===== src/rtl/clock_time_ctrl.sv =====
// Sequencer for the digital clock's BCD counter chain: per-counter enables, carry
// chaining, time-set mode with auto-timeout, field-blink masks and an hourly chime.
module clock_time_ctrl #(
    parameter int unsigned TIMEOUT     = 30,
    parameter int unsigned CHIME_TICKS = 3
) (
    input  logic       CP,
    input  logic       nCR,
    input  logic       tick,
    input  logic       key_mode,
    input  logic       key_inc,
    input  logic [3:0] sec_hi,
    input  logic [3:0] sec_lo,
    input  logic [3:0] min_hi,
    input  logic [3:0] min_lo,
    output logic       en_sec_lo,
    output logic       en_sec_hi,
    output logic       en_min_lo,
    output logic       en_min_hi,
    output logic       en_hr,
    output logic       clr_sec,
    output logic [1:0] mode,
    output logic       blank_hr,
    output logic       blank_min,
    output logic       blank_sec,
    output logic       chime
);

    localparam logic [1:0] RUN     = 2'd0;
    localparam logic [1:0] SET_HR  = 2'd1;
    localparam logic [1:0] SET_MIN = 2'd2;
    localparam logic [1:0] SET_SEC = 2'd3;

    localparam logic [5:0] TO_LIM  = 6'(TIMEOUT);
    localparam logic [3:0] CH_LOAD = 4'(CHIME_TICKS);

    logic [1:0] state;
    logic [1:0] state_nx;
    logic       phase;
    logic [5:0] to_cnt;
    logic [3:0] ch_cnt;

    logic       s59;
    logic       m59;
    logic       inc;
    logic       any_key;
    logic       timeout_hit;
    logic       run_hr;
    logic [5:0] en_raw;

    always_comb begin
        s59     = (sec_hi == 4'd5) && (sec_lo == 4'd9);
        m59     = (min_hi == 4'd5) && (min_lo == 4'd9);
        inc     = key_inc & ~key_mode;
        any_key = key_mode | key_inc;
        run_hr  = (state == RUN) && tick && s59 && m59;

        // The tick that would bring the count to TIMEOUT returns to RUN on that same edge.
        timeout_hit = (state != RUN) && tick && (to_cnt >= (TO_LIM - 6'd1));

        state_nx = state;
        if (key_mode) begin
            state_nx = state + 2'd1;
        end else if (timeout_hit) begin
            state_nx = RUN;
        end
    end

    // en_raw order: {en_sec_lo, en_sec_hi, en_min_lo, en_min_hi, en_hr, clr_sec}
    always_comb begin
        en_raw = '0;
        case (state)
            RUN: begin
                en_raw[5] = tick;
                en_raw[4] = tick && (sec_lo == 4'd9);
                en_raw[3] = tick && s59;
                en_raw[2] = tick && s59 && (min_lo == 4'd9);
                en_raw[1] = run_hr;
            end
            SET_HR: begin
                en_raw[1] = inc;
            end
            SET_MIN: begin
                en_raw[3] = inc;
                en_raw[2] = inc && (min_lo == 4'd9);
            end
            default: begin
                en_raw[0] = inc;
            end
        endcase
    end

    // Enables are combinational from inputs, so they must be masked during reset.
    always_comb begin
        {en_sec_lo, en_sec_hi, en_min_lo, en_min_hi, en_hr, clr_sec} = en_raw & {6{nCR}};
        mode      = state;
        blank_hr  = (state == SET_HR)  && phase;
        blank_min = (state == SET_MIN) && phase;
        blank_sec = (state == SET_SEC) && phase;
        chime     = (ch_cnt != 4'd0);
    end

    always_ff @(posedge CP or negedge nCR) begin
        if (!nCR) begin
            state  <= RUN;
            phase  <= 1'b0;
            to_cnt <= '0;
            ch_cnt <= '0;
        end else begin
            state <= state_nx;

            if (any_key || (state_nx == RUN)) begin
                to_cnt <= '0;
            end else if (tick && (to_cnt != TO_LIM)) begin
                to_cnt <= to_cnt + 6'd1;
            end

            if (any_key) begin
                phase <= 1'b0;
            end else if (tick) begin
                phase <= ~phase;
            end

            if ((state == RUN) && (state_nx != RUN)) begin
                ch_cnt <= '0;
            end else if (run_hr) begin
                ch_cnt <= CH_LOAD;
            end else if (tick && (ch_cnt != 4'd0)) begin
                ch_cnt <= ch_cnt - 4'd1;
            end
        end
    end

endmodule


===== config.mk =====
export PLATFORM = ihp-sg13g2
export DESIGN_NAME = clock_time_ctrl
export DESIGN_NICKNAME = d
export VERILOG_FILES = /design/src/rtl/clock_time_ctrl.sv
export SDC_FILE = /design/constraint.sdc
export NUM_CORES = 1
export LEC_CHECK = 0
export BUFFER_PORTS_ARGS = -buffer_cell sg13g2_buf_4
export CAP_MARGIN = 25
export CORE_AREA = 25 25 88 91
export CTS_CLUSTER_DIAMETER = 120
export CTS_CLUSTER_SIZE = 7
export DETAILED_ROUTE_END_ITERATION = 10
export DIE_AREA = 0 0 113 116
export PLACE_DENSITY_LB_ADDON = 0.15
export RECOVER_POWER = 25
export SLEW_MARGIN = 15
export SYNTH_ARGS = -nofsm -noshare
export SYNTH_HDL_FRONTEND = slang
export SYNTH_SLANG_ARGS = --single-unit

===== constraint.sdc =====
create_clock -name CP -period 2.2 [get_ports CP]
set_clock_uncertainty 0.15 [all_clocks]
set_input_delay 0.11 -clock CP [delete_from_list [all_inputs] [get_ports CP]]
set_output_delay 0.11 -clock CP [all_outputs]
set_load 0.01 [all_outputs]

* Word-level counts from Yosys, hierarchy flattened
Cells that the tools add are included.
** Storage, ports and cells
- Register bits :: 13
- Input port bits :: 21
- Output and inout bits :: 12
- Word-level logic and storage cells :: 61
** Cells by class
- Add/sub/neg operators :: 3
- Magnitude comparators :: 1
- Equal/unequal tests :: 8
- Multiplexer cells :: 13
- Bitwise operators :: 5
- Reduce and logical (&&, ||, !) cells :: 27
** Operator list (number)
- $logic_and A1 B1 Y1 :: 17
- $mux W4 :: 3
- $mux W6 :: 2
- $eq A4 B3 Y1 const B :: 2
- $eq A4 B4 Y1 const B :: 2
- $reduce_bool A2 Y1 :: 4
- $add A6 B1 Y6 const B :: 1
- $and A6 B6 Y6 :: 1
- $ge A6 B5 Y1 const B :: 1
- $mux W2 :: 3
- $ne A6 B5 Y1 const B :: 1
- $eq A2 B2 Y1 const B :: 2
- $logic_not A2 Y1 :: 2
- $pmux W2 S2 :: 1
- $reduce_bool A4 Y1 :: 1
- $sub A4 B1 Y4 const B :: 1
- $mux W1 :: 3
- $reduce_bool A3 Y1 :: 1
- $reduce_or A3 Y1 :: 1
- $add A2 B1 Y2 const B :: 1
- $eq A2 B1 Y1 const B :: 1
- $not A1 Y1 :: 2
- $pmux W1 S2 :: 1
- $and A1 B1 Y1 :: 1
- 2 further kinds :: 2

* Longest topological paths before layout
Gate-level depths: netlist of the first run.
- Word-level depth :: 8
- Depth in mapped cells :: 6
- Depth with buffers taken out :: 4

* Worst setup path after synthesis of the first run
Ideal clock, no wire load.
- Path type :: register -> output
- From :: register state[0] (netlist: mode[0])
- To :: output port en_hr
- Arrival time :: 0.800 ns
- Required time :: 1.940 ns
- Path slack :: 1.140 ns
- Stages on the path, launching flop included :: 6
- Buffers on the path :: 1
- Path through :: dfrbpq_1 -> buf_4 -> nor2_2 -> and2_1 -> nand4_1 -> a21oi_1
** On the way
- Cells in the longest elaborated chain, start to end :: 6
- Elaborated cells between the ends (all ways) :: 7
- Those cells by class :: 1 x eq/ne; 1 x mux; 1 x bitwise; 4 x reduce/logical
** RTL lines
- from (decl) :: line 37 : logic [1:0] state;
- from (signal assigned) :: line 110 : state <= state_nx;
- $logic_not A2 Y1 :: line 56, 72
- $logic_and A1 B1 Y1 (3 in a row) :: line 56 : run_hr = (state == RUN) && tick && s59 && m59;
- $pmux W1 S2 (*) :: line 72 : case (state)
- $and A6 B6 Y6 (*) :: line 95 : {en_sec_lo, en_sec_hi, en_min_lo, en_min_hi, en_hr, clr_sec} = en_raw & {6{nCR}};
- to (decl) :: line 20 : output logic en_hr,
Mark *: on every way between the ends. The rest lies on a longest branch, timed or not.

* Worst setup path in the final report of the first run
- From :: input port key_inc
- To :: output port en_min_hi
** On the way
- Cells in the longest elaborated chain, start to end :: 4
** RTL lines
- from (decl) :: line 11 : input logic key_inc,
- $and A1 B1 Y1 :: line 54 : inc = key_inc & ~key_mode;
- $logic_and A1 B1 Y1 :: line 85 : en_raw[2] = inc && (min_lo == 4'd9);
- $pmux W2 S2 :: line 72
- $and A6 B6 Y6 :: line 95
- to (decl) :: line 19 : output logic en_min_hi,
No other way between the ends.

==> results of run 1 <==
==> report_power, final <==
part / internal (uW) / switching (uW) / total, uW
registers: 346 / 14.3 / 360
clock network: 28.8 / 48.3 / 77.2
logic: 75.0 / 61.4 / 136
==> path summary, 6_finish.rpt <==
| check | start | end | depth (start not counted) |
|---|---|---|---|
| max | key_inc | en_min_hi | 6 |
| min | tick | to_cnt[1] | 4 |
| max reg2reg | mode[1] | ch_cnt[1] | 4 |
| min reg2reg | ch_cnt[3] | ch_cnt[3] | 1 |
| max in group asynchronous | nCR | to_cnt[1] | 3 |
| min in group asynchronous | nCR | to_cnt[0] | 2 |
==> worst max-delay path, cell delays in order <==
cell	delay [ns]
dlygate4sd3_1	0.34
dlygate4sd2_1	0.21
nor2b_1	0.15
a22oi_1	0.12
nor3_1	0.13
buf_4	0.13
==> metal layers <==
metal	track usage	vias up	wire length, um
Metal4	0	0	30
Metal2	0.0812	338	1500
Metal5	0	-	0
Metal3	0.0719	5	1760
Metal1	-	419	-
==> flip-flops by register name, indices dropped and copies added, names as in the netlist <==
| name | flops |
|---|---|
| mode | 2 |
| phase | 1 |
| to_cnt | 6 |
| ch_cnt | 4 |
==> through the flow <==
step           hold slack, ns  power [uW]   util  cells  instance area, um^2
3_3_place_gp            0.100         505  0.482    133                 1930
6_report               0.0238         574  0.496    139                 1990
3_5_place_dp            0.103         505  0.482    133                 1930
2_1_floorplan          0.0181         442      -    100                 1480
4_1_cts                0.0180         582  0.498    139                 2000
5_1_grt                0.0314         605  0.496    139                 1990
==> synth_stat cells <==
library cell,instances
a21o_1,1
a21oi_1,4
a22oi_1,3
and2_1,3
and3_1,2
and4_1,2
buf_1,2
buf_2,1
buf_4,2
dfrbpq_1,13
inv_1,7
mux2_1,2
nand2_1,10
nand2_2,1
nand2b_1,4
nand3_1,2
nand4_1,2
nor2_1,13
nor2_2,1
nor2b_1,3
nor3_1,7
nor4_1,1
nor4_2,1
o21ai_1,3
or2_1,2
or4_1,1
xnor2_1,4
xor2_1,3
==> kinds of logic (layout without fill, tap and decap cells) <==
group,Yosys count,in the layout,synth area share
AOI/OAI and AO/OA,11,11,0.0736
xor gates and xnor gates,7,7,0.0688
buffers and inverters,12,51,0.0614
DFF,13,13,0.431
muxes,2,2,0.0246
and+or+nand+nor,55,55,0.340
==> final cells by class <==
class / count / area (um^2)
Fill cell: 230 / 2020
Multi-Input combinational cell: 75 / 749
Sequential cell: 13 / 637
Timing Repair Buffer: 40 / 533
Inverter: 7 / 38.1
Clock buffer: 3 / 27.2
Clock inverter: 1 / 5.44
==> implementation parameters, run 1 <==
Parameter                              Value

Clock tree
  Count of hold buffers inserted by post-cts repair ... 2
  Resized cells post-CTS ... 0
  CTS Root Cell ... buf_2
  Clock Sinks ... 13
  Post-CTS setup buffer count ... 0
  Clock insertion delay at the later pin of the skew report ... 0.17 ns
  Clock tree buffer depth ... 2
  Clock-pin slew on the worst setup and hold paths ... 0.07 ns
  CTS tree ... built
  Total CTS buffers ... 3
  Clock H-tree levels ... 1

Logic synthesis
  Post-Syn Area ... 1480 um^2
  Yosys top cell area share ... 0.431
  Count of different cell masters after synthesis ... 28
  Instance count of the mapped netlist ... 100
  Number of synthesis warnings ... 1
  Area leader, netlist ... dfrbpq_1
  Register bit count reported by yosys ... 13
  Top cells by area, synth ... dfrbpq_1 (43%), nor2_1 (6.4%), nand2_1 (4.9%)
  Mapped Avg Cell Area ... 14.8 um^2
  Syn_nets ... 121
  Portion of the post-synthesis area used by sequential elements ... 0.431

Place
  Pre-CTS worst setup slack ... 0.987 ns
  DP Wirelength ... 2.83 mm
  Number of port buffers ... 32
  Weighted congestion reported at the end of routability-driven placement ... 0.539

Timing
  Setup-failing EPs final ... 0
  Slew at the pin with the worst max-slew slack ... 0.253 ns
  Final-report hold violation count ... 0
  Aggregate negative setup slack ... 0 ns
  Setup repair after global routing missed its margin ... false
  Pins over their fanout limit ... 0
  Min Tclk post-route ... 1.45 ns
  Share of the clock period used by the worst path ... 0.658
  Worst path setup slack after routing ... 0.753 ns
  Slew Limit Headroom ... 0.899
  Max Freq ... 691 MHz
  Pins over their slew limit ... 0

Floorplan
  Die outline height ... 116 um
  IO Pins ... 33
  Number of well taps ... 0
  Placement row count ... 17
  Die extent in x ... 113 um
  Initial cell density of the core ... 0.368
  Total die area ... 13100 um^2
  Placeable core region ... 4010 um^2

Route
  Detailed-route via count ... 762
  Routed wire length ... 3.29 mm
  Vias/cell ... 5.48
  DRT antenna net count ... 0
  Detailed-routing iteration count for the pre-antenna-repair pass ... 4
  Routed len/inst ... 23.6 um
  Number of DRC markers after the initial detailed-route iteration ... 28
  Post-route DRC ... 0

Global routing
  Grt ovf ... 0
  Pin count of the biggest net entering global routing ... 9
  Initial antenna violation count ... 0
  First-pass GRT wire length ... 5.47 mm
  Total global-route track usage ... 0.0382
  Vias in the first global route ... 835

Setup path
  Data required time at the worst endpoint ... 1.94 ns
  Worst path arrival time ... 1.19 ns
  Critical path launch point type ... primary input
  Crit end category ... primary output
  Critical Setup Path Class ... primary input to primary output
  R2r setup slk ... 1.07 ns
  Critical Path Fanout Max ... 3

Pwr
  Highest ir drop seen on vdd ... 2.68 mV
  Leak pwr ... 0.141 uW
  P per Cell Area ... 288 nW/um^2

Flow run
  Number of violations of the max-capacitance limit ... 0

Finish
  Post-layout nets ... 161
  Share of cells above drive strength 1 ... 0.259
  Antenna Diode Count ... 0
  Leading cell type in the layout, fill and taps excluded ... buf_4
  Area growth from synthesis to layout ... 34.8%
  Commonest non-fill, non-tap cells in the layout ... buf_4 (30), nor2_1 (13), dfrbpq_1 (13), nand2_1 (10), inv_1 (8)

Worst hold path
  Worst min-delay path category ... primary input to flip-flop

Run status
  Run status ... finished, final reports clean
Note: power is estimated with default switching activity, not from simulation.
==> run 2: changes to the inputs <==
ABC_AREA = 1   (was unset)
clock period = 1.4 ns   (was 2.2 ns; I/O delays follow)
==> run 2 against run 1 <==
Effect of this change: flip-flop and latch count unchanged; die area unchanged; wire length increased by 4.3%; hold slack got worse by 0.023 ns; first-iteration DRC count increased by 14%; sequential share of layout area decreased by 1.0 points; clock power increased by 48%; sequential power increased by 68%; global-route usage about the same; critical path depth unchanged.
==> implementation parameters, run 2 <==
Parameter                              Value

Run status
  Run status ... finished, final reports clean

Global routing
  Vias in the first global route ... 869 (+4.1%)
  First-pass GRT wire length ... 5.58 mm (+2.0%)
  Fraction of Metal2 tracks used by global routing ... 0.0921 (+0.0109)
  GR Util Metal4 ... 0 (unchanged)
  GRT Metal3 Usage ... 0.0635 (-0.00840)
  Grt ovf ... 0 (unchanged)
  Pin count of the biggest net entering global routing ... 8 (-1)
  Initial antenna violation count ... 0 (unchanged)
  Total global-route track usage ... 0.0383 (+0.0000783)
  Most utilized layer in the global route result ... Metal2

Setup path
  Worst path max stage delay ... 0.24 ns (-0.10 ns)
  Critical Path Fanout Max ... 6 (+3)
  Library cell contributing the largest single delay on the critical path ... dfrbpq_1
  Critical Setup Path Class ... flip-flop to primary output
  CP Cell Sequence ... nor3_1 -> inv_1 -> nor2_1 -> nand2_2 -> a21oi_1 -> buf_4
  Worst path top cell family by delay ... simple AND/OR/NAND/NOR gates
  Worst path arrival time ... 1.04 ns (-0.15 ns)
  Critical path launch point type ... flip-flop
  Data required time at the worst endpoint ... 1.18 ns (-0.76 ns)
  Crit end category ... primary output
  Buf+Inv Stages, Crit Path ... 2 (-1)

Floorplan
  Total die area ... 13100 um^2 (unchanged)
  Number of well taps ... 0 (unchanged)
  IO Pins ... 33 (unchanged)
  Die extent in x ... 113 um (unchanged)
  Die outline height ... 116 um (unchanged)
  Placement row count ... 17 (unchanged)
  Initial cell density of the core ... 0.376 (+0.00814)
  Placeable core region ... 4010 um^2 (unchanged)

Logic synthesis
  Mapped Avg Cell Area ... 13.8 um^2 (-6.2%)
  Number of synthesis warnings ... 1 (unchanged)
  Register bit count reported by yosys ... 13 (unchanged)
  Most frequent cell after synthesis ... nand2_1
  Instance count of the mapped netlist ... 109 (+9.0%)
  Yosys top cell area share ... 0.422 (-0.00936)
  Syn_nets ... 130 (+7.4%)
  Area leader, netlist ... dfrbpq_1
  Portion of the post-synthesis area used by sequential elements ... 0.422 (-0.00936)
  Top cells by area, synth ... dfrbpq_1 (42%), nor3_1 (8.4%), nand2_1 (7.7%)
  Count of different cell masters after synthesis ... 22 (-21%)
  Dominant register cell in the synthesized netlist ... dfrbpq_1
  Post-synth top cells ... nand2_1 (16), nor3_1 (14), dfrbpq_1 (13)
  Post-Syn Area ... 1510 um^2 (+2.2%)

Timing
  Slew at the pin with the worst max-slew slack ... 0.227 ns (-0.0266 ns)
  Setup-failing EPs final ... 0 (unchanged)
  Share of the clock period used by the worst path ... 0.897
  Min Tclk post-route ... 1.26 ns
  Max Freq ... 797 MHz
  Aggregate negative setup slack ... 0 ns (unchanged)
  Slew Limit Headroom ... 0.910 (+0.0106)
  Final-report hold violation count ... 0 (unchanged)
  Setup repair after global routing missed its margin ... false
  Pins over their slew limit ... 0 (unchanged)
  Pins over their fanout limit ... 0 (unchanged)

Finish
  Largest register by flop count ... to_cnt
  Antenna Diode Count ... 0 (unchanged)
  Post-layout nets ... 172 (+6.8%)
  Area of the multi-input gates ... 771 um^2 (+2.9%)
  Share of cells above drive strength 1 ... 0.293 (+0.0343)
  Number of standard cells in the final layout excluding fillers ... 150 (+7.9%)
  Post-route cell area ... 2060 um^2 (+3.4%)
  Commonest non-fill, non-tap cells in the layout ... buf_4 (32), nand2_1 (15), nor3_1 (14), dfrbpq_1 (13), inv_1 (12)
  Leading cell type in the layout, fill and taps excluded ... buf_4
  Register cell area after layout ... 637 um^2 (unchanged)
  Area growth from synthesis to layout ... 36.3%
  Number of fill cells ... 242 (+5.2%)
  Largest register FFs ... 6 (unchanged)

Place
  Post-place instance area ... 1970 um^2 (+2.1%)
  Total instance count after detailed placement ... 143 (+7.5%)
  Weighted congestion reported at the end of routability-driven placement ... 0.568 (+5.2%)
  Number of port buffers ... 32 (unchanged)
  DP Wirelength ... 3.01 mm (+6.2%)

Worst hold path
  Worst min-delay path category ... primary input to flip-flop

Clock tree
  Clock insertion delay at the later pin of the skew report ... 0.16 ns (about the same)
  CTS tree ... built
  CTS Root Cell ... buf_2
  Total CTS buffers ... 3 (unchanged)
  Clock Sinks ... 13 (unchanged)
  Clock-pin slew on the worst setup and hold paths ... 0.07 ns (about the same)
  Clock H-tree levels ... 1 (unchanged)
  Clock tree buffer depth ... 2 (unchanged)

Pwr
  Highest ir drop seen on vdd ... 3.34 mV (+25%)
  Internal Dissipation ... 754 uW (+68%)
  Logic pwr share ... 0.268 (+0.030)
  Clk network pwr share ... 0.116 (-0.019)
  P per Cell Area ... 478 nW/um^2 (+66%)
  Power Total ... 984 uW (+71%)
  Leak pwr ... 0.134 uW (-4.8%)
  Power spent charging and discharging nets ... 230 uW (+85%)
  Proportion of power drawn by flip-flops and latches ... 0.616 (-0.012)
  Net switching fraction of the power ... 0.233 (+0.0171)

Route
  Detailed-routing iteration count for the pre-antenna-repair pass ... 4 (unchanged)
  Post-route DRC ... 0 (unchanged)
  DRT antenna net count ... 0 (unchanged)
  Detailed-route via count ... 796 (+4.5%)
  Number of DRC markers after the initial detailed-route iteration ... 32 (+14%)
  Vias/cell ... 5.31 (-3.2%)
  Routed len/inst ... 22.8 um (-3.4%)
  Routed wire length ... 3.43 mm (+4.3%)

Flow run
  Number of violations of the max-capacitance limit ... 0 (unchanged)
run 2: cell families after synthesis:
| group | after synthesis | synth area share |
|---|---|---|
| buffers and inverters | 14 | 0.0697 |
| DFF | 13 | 0.422 |
| AOI/OAI and AO/OA | 11 | 0.0685 |
| xor gates and xnor gates | 7 | 0.0673 |
| and+or+nand+nor | 64 | 0.373 |
run 2: power groups by stage:
stage | clock (uW) | combinational, uW | sequential (uW)
2_1_floorplan | 0 | 148 | 611
3_3_place_gp | 0 | 258 | 617
3_5_place_dp | 0 | 263 | 616
4_1_cts | 121 | 269 | 605
5_1_grt | 136 | 296 | 611
6_report | 114 | 264 | 606
run 2: per-layer routing:
metal	routed length [um]	up-vias
Metal5	0	-
Metal2	1740	337
Metal1	-	449
Metal4	102	0
Metal3	1590	10
run 2: layout make-up:
cell class	count	share of cell area
clock buffer	3	0.0132
inverter	13	0.0397
sequential	13	0.310
clock inverter	1	0.00265
multi-input combinational	82	0.375
timing repair buffer	38	0.260
run 2: repair_timing:
item                       4_1_cts  5_1_grt
hold endpoints to repair         5        0
setup buffers                    0        0
setup endpoints to repair        0        1
resized for setup                0        1
hold buffers                     3        0
run 2: metrics by stage:
stage	util	hold WS, ns	setup slack (ns)
6_report	0.513	0.000554	0.145
5_1_grt	0.513	0.0135	0.00185
4_1_cts	0.512	0.0206	0.0942
3_5_place_dp	0.492	0.125	0.271
3_3_place_gp	0.492	0.123	0.284
2_1_floorplan	-	0.0170	0.423
run 2: path summary, 6_finish.rpt:
kind | start | to | slack [ns] | cells past startpoint
worst max-delay path | mode[1] | en_hr | 0.14 | 6
worst min-delay path | min_hi[3] | ch_cnt[1] | 0.0006 | 4
worst max register to register | mode[0] | to_cnt[4] | 0.27 | 6
worst min register to register | ch_cnt[3] | ch_cnt[3] | 0.15 | 2
max in group asynchronous | nCR | to_cnt[0] | 0.91 | 2
min in group asynchronous | nCR | phase | 0.14 | 2
run 2: worst reg2reg max path, delay by kind of cell, from the launching register on:
| kind | cells | stage delay [ns] |
|---|---|---|
| DFF | 1 | 0.23 |
| AOI/OAI and AO/OA | 1 | 0.12 |
| buffers and inverters | 1 | 0.14 |
| and+or+nand+nor | 4 | 0.38 |
==> run 3: changes to the inputs <==
CORE_AREA = unset   (was 25 25 88 91)
CORE_MARGIN = 25   (was unset)
CORE_UTILIZATION = 31   (was unset)
DIE_AREA = unset   (was 0 0 113 116)
==> run 3 against run 2 <==
Effect of this change: the run now ends with hold timing unresolved; clock power rose by 7%; via count rose by 1.0%; power rose by 0.95%; critical path depth rose by 3; critical path type is now primary input to primary output.
==> implementation parameters, run 3 (same netlist as run 2, synthesis figures left out) <==
Parameter                              Value

Setup path
  Most used cell, CP ... buf_4
  Library cell contributing the largest single delay on the critical path ... dlygate4sd3_1
  Crit end category ... primary output
  Worst path max stage delay ... 0.35 ns (+0.11 ns)
  Data required time at the worst endpoint ... 1.18 ns (about the same)
  Worst path arrival time ... 1.06 ns (+0.02 ns)
  Critical path launch point type ... primary input
  Critical Setup Path Class ... primary input to primary output
  CP Cell Sequence ... dlygate4sd3_1 -> buf_4 -> inv_4 -> nor3_2 -> inv_2 -> nor2_2 -> nand2_2 -> a21oi_1 -> buf_4
  Critical Path Fanout Max ... 5 (-1)

Place
  DP Wirelength ... 2.95 mm (-1.8%)
  Number of port buffers ... 32 (unchanged)
  Weighted congestion reported at the end of routability-driven placement ... 0.552 (-2.8%)
  Total instance count after detailed placement ... 143 (unchanged)

Route
  Total Metal4 wirelength after detailed routing ... 17 um (-83%)
  Routed Metal3 length ... 1.69 mm (+6.2%)
  Vias/cell ... 5.29 (-0.32%)
  Routed length on Metal2 ... 1.80 mm (+3.7%)
  Routed wire length ... 3.51 mm (+2.3%)
  Routed len/inst ... 23.1 um (+0.99%)
  DRT antenna net count ... 0 (unchanged)
  Number of DRC markers after the initial detailed-route iteration ... 55 (+72%)
  Detailed-route via count ... 804 (+1.0%)
  Post-route DRC ... 0 (unchanged)
  Detailed-routing iteration count for the pre-antenna-repair pass ... 3 (-1)

Timing
  Worst hold-check slack ... -0.00536 ns (-0.00591 ns)
  Pins over their fanout limit ... 0 (unchanged)
  Setup-failing EPs final ... 0 (unchanged)
  Share of the clock period used by the worst path ... 0.912 (+0.0159)
  Max Freq ... 783 MHz (-1.7%)
  Final-report hold violation count ... 2 (+2)
  Slew at the pin with the worst max-slew slack ... 0.220 ns (-0.00663 ns)
  Min Tclk post-route ... 1.28 ns (+0.0222 ns)
  Aggregate negative setup slack ... 0 ns (unchanged)
  Pins over their slew limit ... 0 (unchanged)
  Slew Limit Headroom ... 0.912 (+0.00265)
  Setup repair after global routing missed its margin ... false

Clock tree
  CTS tree ... built
  Clock insertion delay at the later pin of the skew report ... 0.17 ns (about the same)
  Clock H-tree levels ... 1 (unchanged)
  Clock-pin slew on the worst setup and hold paths ... 0.07 ns (about the same)
  CTS Root Cell ... buf_2
  Post-CTS setup buffer count ... 0 (unchanged)
  Clock tree buffer depth ... 2 (unchanged)
  Clock Sinks ... 13 (unchanged)
  Total CTS buffers ... 3 (unchanged)

Global routing
  Pin count of the biggest net entering global routing ... 8 (unchanged)
  Grt ovf ... 0 (unchanged)
  First-pass GRT wire length ... 5.49 mm (-1.7%)
  Total global-route track usage ... 0.0353 (-0.00301)
  Initial antenna violation count ... 0 (unchanged)
  Vias in the first global route ... 902 (+3.8%)

Run status
  Failing checks ... hold timing
  Run status ... finished with violations

Pwr
  Logic pwr share ... 0.267 (about the same)
  Highest ir drop seen on vdd ... 1.76 mV (-47%)
  Net switching fraction of the power ... 0.243 (+0.00998)
  Internal Dissipation ... 751 uW (-0.37%)
  P per Cell Area ... 476 nW/um^2 (-0.54%)
  Proportion of power drawn by flip-flops and latches ... 0.610 (-0.006)
  Leak pwr ... 0.174 uW (+30%)
  Power spent charging and discharging nets ... 242 uW (+5.3%)
  Clk network pwr share ... 0.123 (+0.007)

Finish
  Area growth from synthesis to layout ... 38.3%
  Largest register FFs ... 6 (unchanged)
  Post-layout nets ... 174 (+1.2%)
  Commonest non-fill, non-tap cells in the layout ... buf_4 (29), nand2_1 (15), nor3_1 (13), dfrbpq_1 (13), inv_1 (11)
  Number of standard cells in the final layout excluding fillers ... 152 (+1.3%)
  Antenna Diode Count ... 0 (unchanged)
  Largest register by flop count ... to_cnt
  Share of cells above drive strength 1 ... 0.289 (-0.00386)
  Leading cell type in the layout, fill and taps excluded ... buf_4

Floorplan
  Placement row count ... 18 (+1)
  Total die area ... 14300 um^2 (+9.5%)
  IO Pins ... 33 (unchanged)
  Die outline height ... 120 um (+3.3%)
  Initial cell density of the core ... 0.321 (-0.0555)
  Number of well taps ... 0 (unchanged)
  Die extent in x ... 120 um (+6.0%)
  Placeable core region ... 4700 um^2 (+17%)

Flow run
  Number of violations of the max-capacitance limit ... 0 (unchanged)

Worst hold path
  Worst min-delay path category ... primary input to flip-flop
run 3: cell count changes in the layout (fill, tap and decap cells not counted), sizes merged:
cell / delta
buf: -1
dlygate4sd3: +2
dlygate4sd2: +1
run 3: what timing repair did:
action | CTS | global route
hold endpoints to repair | 7 | 1
resized for setup | 0 | 4
endpoints found under the setup margin | 0 | 1
hold buffers | 4 | 1
run 3: final timing paths:
path / start / slack (ns) / end / depth (start not counted)
max: tick / 0.12 / en_hr / 9
min: min_hi[3] / -0.005 / ch_cnt[0] / 4
max reg2reg: mode[0] / 0.26 / to_cnt[1] / 6
min reg2reg: ch_cnt[3] / 0.14 / ch_cnt[3] / 2
max in group asynchronous: nCR / 0.48 / to_cnt[1] / 3
min in group asynchronous: nCR / 0.35 / mode[1] / 2
run 3: area by class of cell:
class,count,area (um^2)
clock buffer,3,27.2
clock inverter,1,5.44
fill,298,2610
inverter,13,83.5
multi-input combinational,82,782
sequential,13,637
timing repair buffer,40,553
run 3: critical path, delay by kind of cell:
family | cells | cell delay [ns]
AO/OA/AOI/OAI | 1 | 0.09
AND/OR/NAND/NOR | 3 | 0.25
buffers and inverters | 5 | 0.67
run 3: per-stage QoR:
stage / hold WS, ns / cell area [um^2] / utilization / total power (uW) / setup WS, ns
global placement: 0.114 / 1970 / 0.419 / 875 / 0.298
finish: -0.00536 / 2090 / 0.444 / 993 / 0.123
global route: 0.00105 / 2090 / 0.444 / 1050 / 0.0181
detailed placement: 0.114 / 1970 / 0.419 / 882 / 0.276
CTS: 0.0242 / 2070 / 0.440 / 1010 / 0.00887
floorplan: 0.0170 / 1510 / - / 760 / 0.423
run 3: layer usage:
layer,GRT usage,share of wire,vias to the layer above
Metal1,-,-,455
Metal5,0,0,-
Metal4,0,0.0048,0
Metal3,0.0600,0.48,4
Metal2,0.0836,0.51,345
run 3: power groups by stage:
stage,sequential [uW],combinational (uW),clock (uW)
3_3_place_gp,615,260,0
6_report,606,265,122
2_1_floorplan,611,148,0
4_1_cts,605,274,127
5_1_grt,611,301,140
3_5_place_dp,617,265,0
